==> src/rtl/weight_class_counter_if.sv <==
// Beat stream in, per-frame class histogram out, for weight_class_counter.
// master = beat producer / histogram consumer, slave = the counter itself.
interface weight_class_counter_if #(
    parameter int N_CLASSES = 13,
    parameter int CNT_W     = 8,
    parameter int IDX_W     = 4
);
    logic                              in_valid;
    logic                              in_pixel;
    logic [IDX_W-1:0]                  in_class;
    logic                              in_last;
    logic                              in_ready;
    logic [N_CLASSES-1:0][CNT_W-1:0]   val;
    logic                              val_valid;
    logic [7:0]                        frame_id;
    logic                              sat;
    logic                              bad_class;

    modport master (
        output in_valid, in_pixel, in_class, in_last,
        input  in_ready, val, val_valid, frame_id, sat, bad_class
    );

    modport slave (
        input  in_valid, in_pixel, in_class, in_last,
        output in_ready, val, val_valid, frame_id, sat, bad_class
    );
endinterface

==> src/rtl/weight_class_counter.sv <==
// Counts active pixels per weight class over a frame; publishes a double-buffered histogram.
// Latency: val/val_valid update on the edge sampling the in_last beat (visible 1 cycle later).
// Backpressure: none; in_ready is tied high and one beat per cycle is accepted forever.
module weight_class_counter #(
    parameter int N_CLASSES = 13,
    parameter int CNT_W     = 8,
    parameter int IDX_W     = 4
) (
    input  logic                  clk,
    input  logic                  rst,
    weight_class_counter_if.slave bus
);
    localparam logic [IDX_W:0]   N_CLS   = (IDX_W + 1)'(N_CLASSES);
    localparam logic [CNT_W-1:0] CNT_MAX = {CNT_W{1'b1}};

    logic [N_CLASSES-1:0][CNT_W-1:0] acc;
    logic [N_CLASSES-1:0][CNT_W-1:0] acc_nxt;
    logic                            sat_acc;
    logic                            beat_sat;
    logic                            class_ok;
    logic                            count_beat;
    logic                            bad_beat;
    logic                            frame_end;

    assign class_ok   = {1'b0, bus.in_class} < N_CLS;
    assign count_beat = bus.in_valid & bus.in_pixel & class_ok;
    assign bad_beat   = bus.in_valid & bus.in_pixel & ~class_ok;
    assign frame_end  = bus.in_valid & bus.in_last;
    assign bus.in_ready = 1'b1;

    // Accumulation bank with the current beat applied; saturating, never wrapping.
    always_comb begin
        acc_nxt  = acc;
        beat_sat = 1'b0;
        for (int k = 0; k < N_CLASSES; k++) begin
            if (count_beat && bus.in_class == IDX_W'(k)) begin
                if (acc[k] == CNT_MAX) begin
                    beat_sat = 1'b1;
                end else begin
                    acc_nxt[k] = acc[k] + CNT_W'(1);
                end
            end
        end
    end

    always_ff @(posedge clk or posedge rst) begin
        if (rst) begin
            acc           <= '0;
            sat_acc       <= 1'b0;
            bus.val       <= '0;
            bus.val_valid <= 1'b0;
            bus.frame_id  <= 8'd0;
            bus.sat       <= 1'b0;
            bus.bad_class <= 1'b0;
        end else begin
            bus.bad_class <= bus.bad_class | bad_beat;
            if (frame_end) begin
                // The closing beat lands in the output bank; the next beat sees a zeroed bank.
                bus.val       <= acc_nxt;
                bus.sat       <= sat_acc | beat_sat;
                bus.val_valid <= 1'b1;
                bus.frame_id  <= bus.frame_id + 8'd1;
                acc           <= '0;
                sat_acc       <= 1'b0;
            end else begin
                bus.val_valid <= 1'b0;
                acc           <= acc_nxt;
                sat_acc       <= sat_acc | beat_sat;
            end
        end
    end
endmodule

==> src/flat_wrapper.sv <==
// flat-port wrapper written by rule: the top's interface ports become plain ports
module weight_class_counter_flat 
#(
    parameter int N_CLASSES = 13,
    parameter int CNT_W     = 8,
    parameter int IDX_W     = 4
)
  (clk, rst, bus_in_valid, bus_in_pixel, bus_in_class, bus_in_last, bus_in_ready, bus_val, bus_val_valid, bus_frame_id, bus_sat, bus_bad_class);
  weight_class_counter_if #(.N_CLASSES(N_CLASSES), .CNT_W(CNT_W), .IDX_W(IDX_W)) bus_i ();
  input  logic clk;
  input  logic rst;
  input wire logic [$bits(bus_i.in_valid)-1:0] bus_in_valid;
  input wire logic [$bits(bus_i.in_pixel)-1:0] bus_in_pixel;
  input wire logic [$bits(bus_i.in_class)-1:0] bus_in_class;
  input wire logic [$bits(bus_i.in_last)-1:0] bus_in_last;
  output wire logic [$bits(bus_i.in_ready)-1:0] bus_in_ready;
  output wire logic [$bits(bus_i.val)-1:0] bus_val;
  output wire logic [$bits(bus_i.val_valid)-1:0] bus_val_valid;
  output wire logic [$bits(bus_i.frame_id)-1:0] bus_frame_id;
  output wire logic [$bits(bus_i.sat)-1:0] bus_sat;
  output wire logic [$bits(bus_i.bad_class)-1:0] bus_bad_class;
  assign bus_i.in_valid = bus_in_valid;
  assign bus_i.in_pixel = bus_in_pixel;
  assign bus_i.in_class = bus_in_class;
  assign bus_i.in_last = bus_in_last;
  assign bus_in_ready = bus_i.in_ready;
  assign bus_val = bus_i.val;
  assign bus_val_valid = bus_i.val_valid;
  assign bus_frame_id = bus_i.frame_id;
  assign bus_sat = bus_i.sat;
  assign bus_bad_class = bus_i.bad_class;
  weight_class_counter #(.N_CLASSES(N_CLASSES), .CNT_W(CNT_W), .IDX_W(IDX_W)) u_core (.clk(clk), .rst(rst), .bus(bus_i));
endmodule
==> config.mk <==
export PLATFORM = ihp-sg13g2
export DESIGN_NAME = weight_class_counter_flat
export DESIGN_NICKNAME = d
export VERILOG_FILES = /design/src/rtl/weight_class_counter_if.sv /design/src/rtl/weight_class_counter.sv /design/src/flat_wrapper.sv
export SDC_FILE = /design/constraint.sdc
export NUM_CORES = 1
export LEC_CHECK = 0
export BUFFER_PORTS_ARGS = -buffer_cell sg13g2_buf_2
export CAP_MARGIN = 20
export CORE_ASPECT_RATIO = 0.75
export CORE_UTILIZATION = 39
export CTS_CLUSTER_SIZE = 5
export DETAILED_ROUTE_END_ITERATION = 6
export HOLD_SLACK_MARGIN = 0.1
export MAX_ROUTING_LAYER = Metal4
export SLEW_MARGIN = 5
export SYNTH_ARGS = -nofsm -noshare
export SYNTH_HDL_FRONTEND = slang
export SYNTH_SLANG_ARGS = --single-unit
==> constraint.sdc <==
create_clock -name clk -period 13.9 [get_ports clk]
set_input_delay 1.39 -clock clk [delete_from_list [all_inputs] [get_ports clk]]
set_output_delay 1.39 -clock clk [all_outputs]
set_load 0.01 [all_outputs]
==> qor.txt <==
Detailed-route DRC error count: 0
Final setup viols: 0
Num Clock Sinks: 220
Final wirelength: 34.3 mm
Nets: 1181
Startpoint Class: input port
Via-to-Cell Ratio: 6.31
Yosys Warn Count: 1
# Post-CTS Setup Buffers: 0
Layout fillers: 2618
1st-iter DRT viols: 362
Critical path endpoint: u_core.acc[86]
Worst Path Required: 14.03 ns
Hold Path Class: register to register
Initial Util: 0.398
Share of layout cells above drive strength 1: 0.168
Setup crit start: rst
PortBufs: 123
Vias: 7405
Max rail drop VDD: 0.00174 V
Post-DP HPWL: 26.3 mm
RePlAce Congestion: 0.601
Cts repair resizes: 0
All-layer global routing usage: 0.0961
Sw power: 0.261 mW
Die H: 223 microns
Synth area leaders: dfrbpq_1 (58%), mux2_1 (8.9%), and2_1 (3.8%)
Number of H-tree levels: 3
Global-route wire length before repair: 53.1 mm
Post-route minimum period: 3.07 ns
Largest net degree at the start of global routing: 9
Worst slew margin: 0.799
RR Startpoint: u_core.acc[49]
Most common cell in the netlist: dfrbpq_1
Crit. End Element: asynchronous set/reset pin
Worst-Margin Slew: 0.504 ns
Final global-route overflow total: 0
ANT cells: 0
Antenna violations before repair: 0
Mapped Nets: 973
Core ar.: 46400 sq um
Comb pwr share: 0.030
CTS tree: done
Ys flop type: dfrbpq_1
Syn avg cell area: 19.2 sq um
Max-fanout violation count: 0
Worst Skew: 0.00949 ns
N_taps: 0
Crit-path max FO: 8
Setup_tns: 0 ns
Sequential share of power: 0.519
Leak: 1670 nW
Final Max Tran Viols: 0
IO Count: 125
Initial DRT Pass Iterations: 4
Hold Vio Cnt, Final: 0
Cts bufs inserted: 53
Final ANT Viol Nets: 0
Root Driver: buf_8
Area growth, synth to finish: 19.5%
DIE AREA: 64000 sq um
Synth top cells by count: dfrbpq_1 (220), mux2_1 (91), nor2_1 (79)
Synthesis-stage register bit count: 220
Rows: 49
MaxCap Viol Count: 0
Synthesized instance count: 964
Clock network fraction of total power: 0.451
FF-to-FF setup slack: 12.50 ns
WS Path Type: input port to asynchronous set/reset pin
Avg WL per Cell: 29.3 microns
Critical Path AT: 3.21 ns
Pwr/cell area: 77.1 nW/um^2
RSZ-0062 raised after global routing: no
Dpl ws: 10.50 ns
Yosys cell types: 32
Worst flop-to-flop path endpoint: u_core.bus.val[54]
Clock-pin slew on the worst setup and hold paths: 0.02 ns
Horiz. Die Dim: 286 microns
Skew-Pair Late Insertion Delay: 0.31 ns
Status: finished, final reports clean
Sequential area share after synthesis: 0.584
Period utilisation layout: 0.221
Post-CTS Hold Buffers: 0
Vias in the first global route: 7819
Synth area leader: dfrbpq_1
Layout Utilization: 0.476
Worst setup margin: 10.83 ns
Int Pwr: 1.44 mW
Register-to-Register Path Depth: 5
Synthesized area: 18500 sq um
Fmax: 0.325 GHz
Clock buffer depth: 3
Net Sw Frac: 0.153
Synth top area share: 0.584
-- through the flow --
| stage | instance area (sq um) | power [mW] | hold WS, ns | cells |
|---|---|---|---|---|
| finish | 22100 | 1.70 | 0.276 | 1174 |
| global route | 22100 | 1.74 | 0.291 | 1174 |
| CTS | 22100 | 1.71 | 0.282 | 1174 |
| detailed placement | 19700 | 0.942 | 0.275 | 1117 |
| global placement | 19700 | 0.941 | 0.273 | 1117 |
| floorplan | 18500 | 0.928 | 0.284 | 964 |
-- flip-flops by register name (all words and copies together) (netlist names) --
name,count
u_core.bus.val_valid,1
u_core.sat_acc,1
u_core.bus.val,104
u_core.bus.sat,1
u_core.bus.frame_id,8
u_core.acc,104
u_core.bus.bad_class,1
-- cells in the final DEF, fill, tap and decap left out, types with 10 or more instances in the layout --
| master | count |
|---|---|
| dfrbpq_1 | 220 |
| buf_2 | 123 |
| mux2_1 | 91 |
| buf_1 | 88 |
| nor2_1 | 79 |
| and2_1 | 77 |
| nand2_1 | 75 |
| a21oi_1 | 71 |
| o21ai_1 | 55 |
| buf_16 | 48 |
| nand3_1 | 35 |
| nand4_1 | 28 |
| inv_1 | 27 |
| nor3_1 | 20 |
| nor2b_1 | 16 |
| nand2b_1 | 13 |
| and3_1 | 12 |
| and4_1 | 12 |
| a21o_1 | 12 |
| nand3b_1 | 10 |
-- worst max-delay path, cell delays in order --
cell and delay, ns:
buf_2 0.06, inv_1 0.09, buf_1 0.18, buf_1 0.29
buf_1 0.26, buf_1 0.22, buf_1 0.22, buf_1 0.24
buf_1 0.25
-- layer usage --
metal	routed length (microns)	GRT usage	vias to the layer above
Metal4	341	0	0
Metal5	0	-	-
Metal3	16500	0.124	83
Metal1	-	-	3939
Metal2	17500	0.158	3383
-- final cells by class --
class	instances	area [sq um]	share of cell area
Sequential cell	220	10800	0.488
Multi-Input combinational cell	657	6990	0.317
Clock buffer	57	2390	0.108
Timing Repair Buffer	211	1750	0.0795
Inverter	28	154	0.00699
Tie cell	1	7.26	0.000329
-- logic make-up after synthesis --
logic type	after synthesis	synth area share
and+or+nand+nor	410	0.207
DFF	220	0.584
muxes	91	0.0894
xor gates and xnor gates	9	0.00707
other	1	0.000393
AOI/OAI and AO/OA	147	0.0754
buffers and inverters	86	0.0374
-- power by group through the flow --
stage | registers, mW | logic (mW) | clock network, mW
global placement | 0.890 | 0.0511 | 0
CTS | 0.884 | 0.0516 | 0.776
detailed placement | 0.891 | 0.0513 | 0
floorplan | 0.899 | 0.0284 | 0
finish | 0.884 | 0.0502 | 0.769
global route | 0.885 | 0.0558 | 0.801
-- how the worst min path moves through the flow --
stage / start / to / slack, ns / cells after the start
final: u_core.bus.val[57] / u_core.bus.val[57] / 0.28 / 2
after global routing: u_core.bus.val[57] / u_core.bus.val[57] / 0.29 / 2
after CTS: u_core.bus.val[57] / u_core.bus.val[57] / 0.28 / 2
after detailed placement: u_core.bus.val[57] / u_core.bus.val[57] / 0.28 / 2
after global placement: u_core.bus.val[63] / u_core.bus.val[63] / 0.27 / 2
after floorplan: u_core.acc[88] / u_core.acc[88] / 0.28 / 2
(Power assumes the default switching activity.)
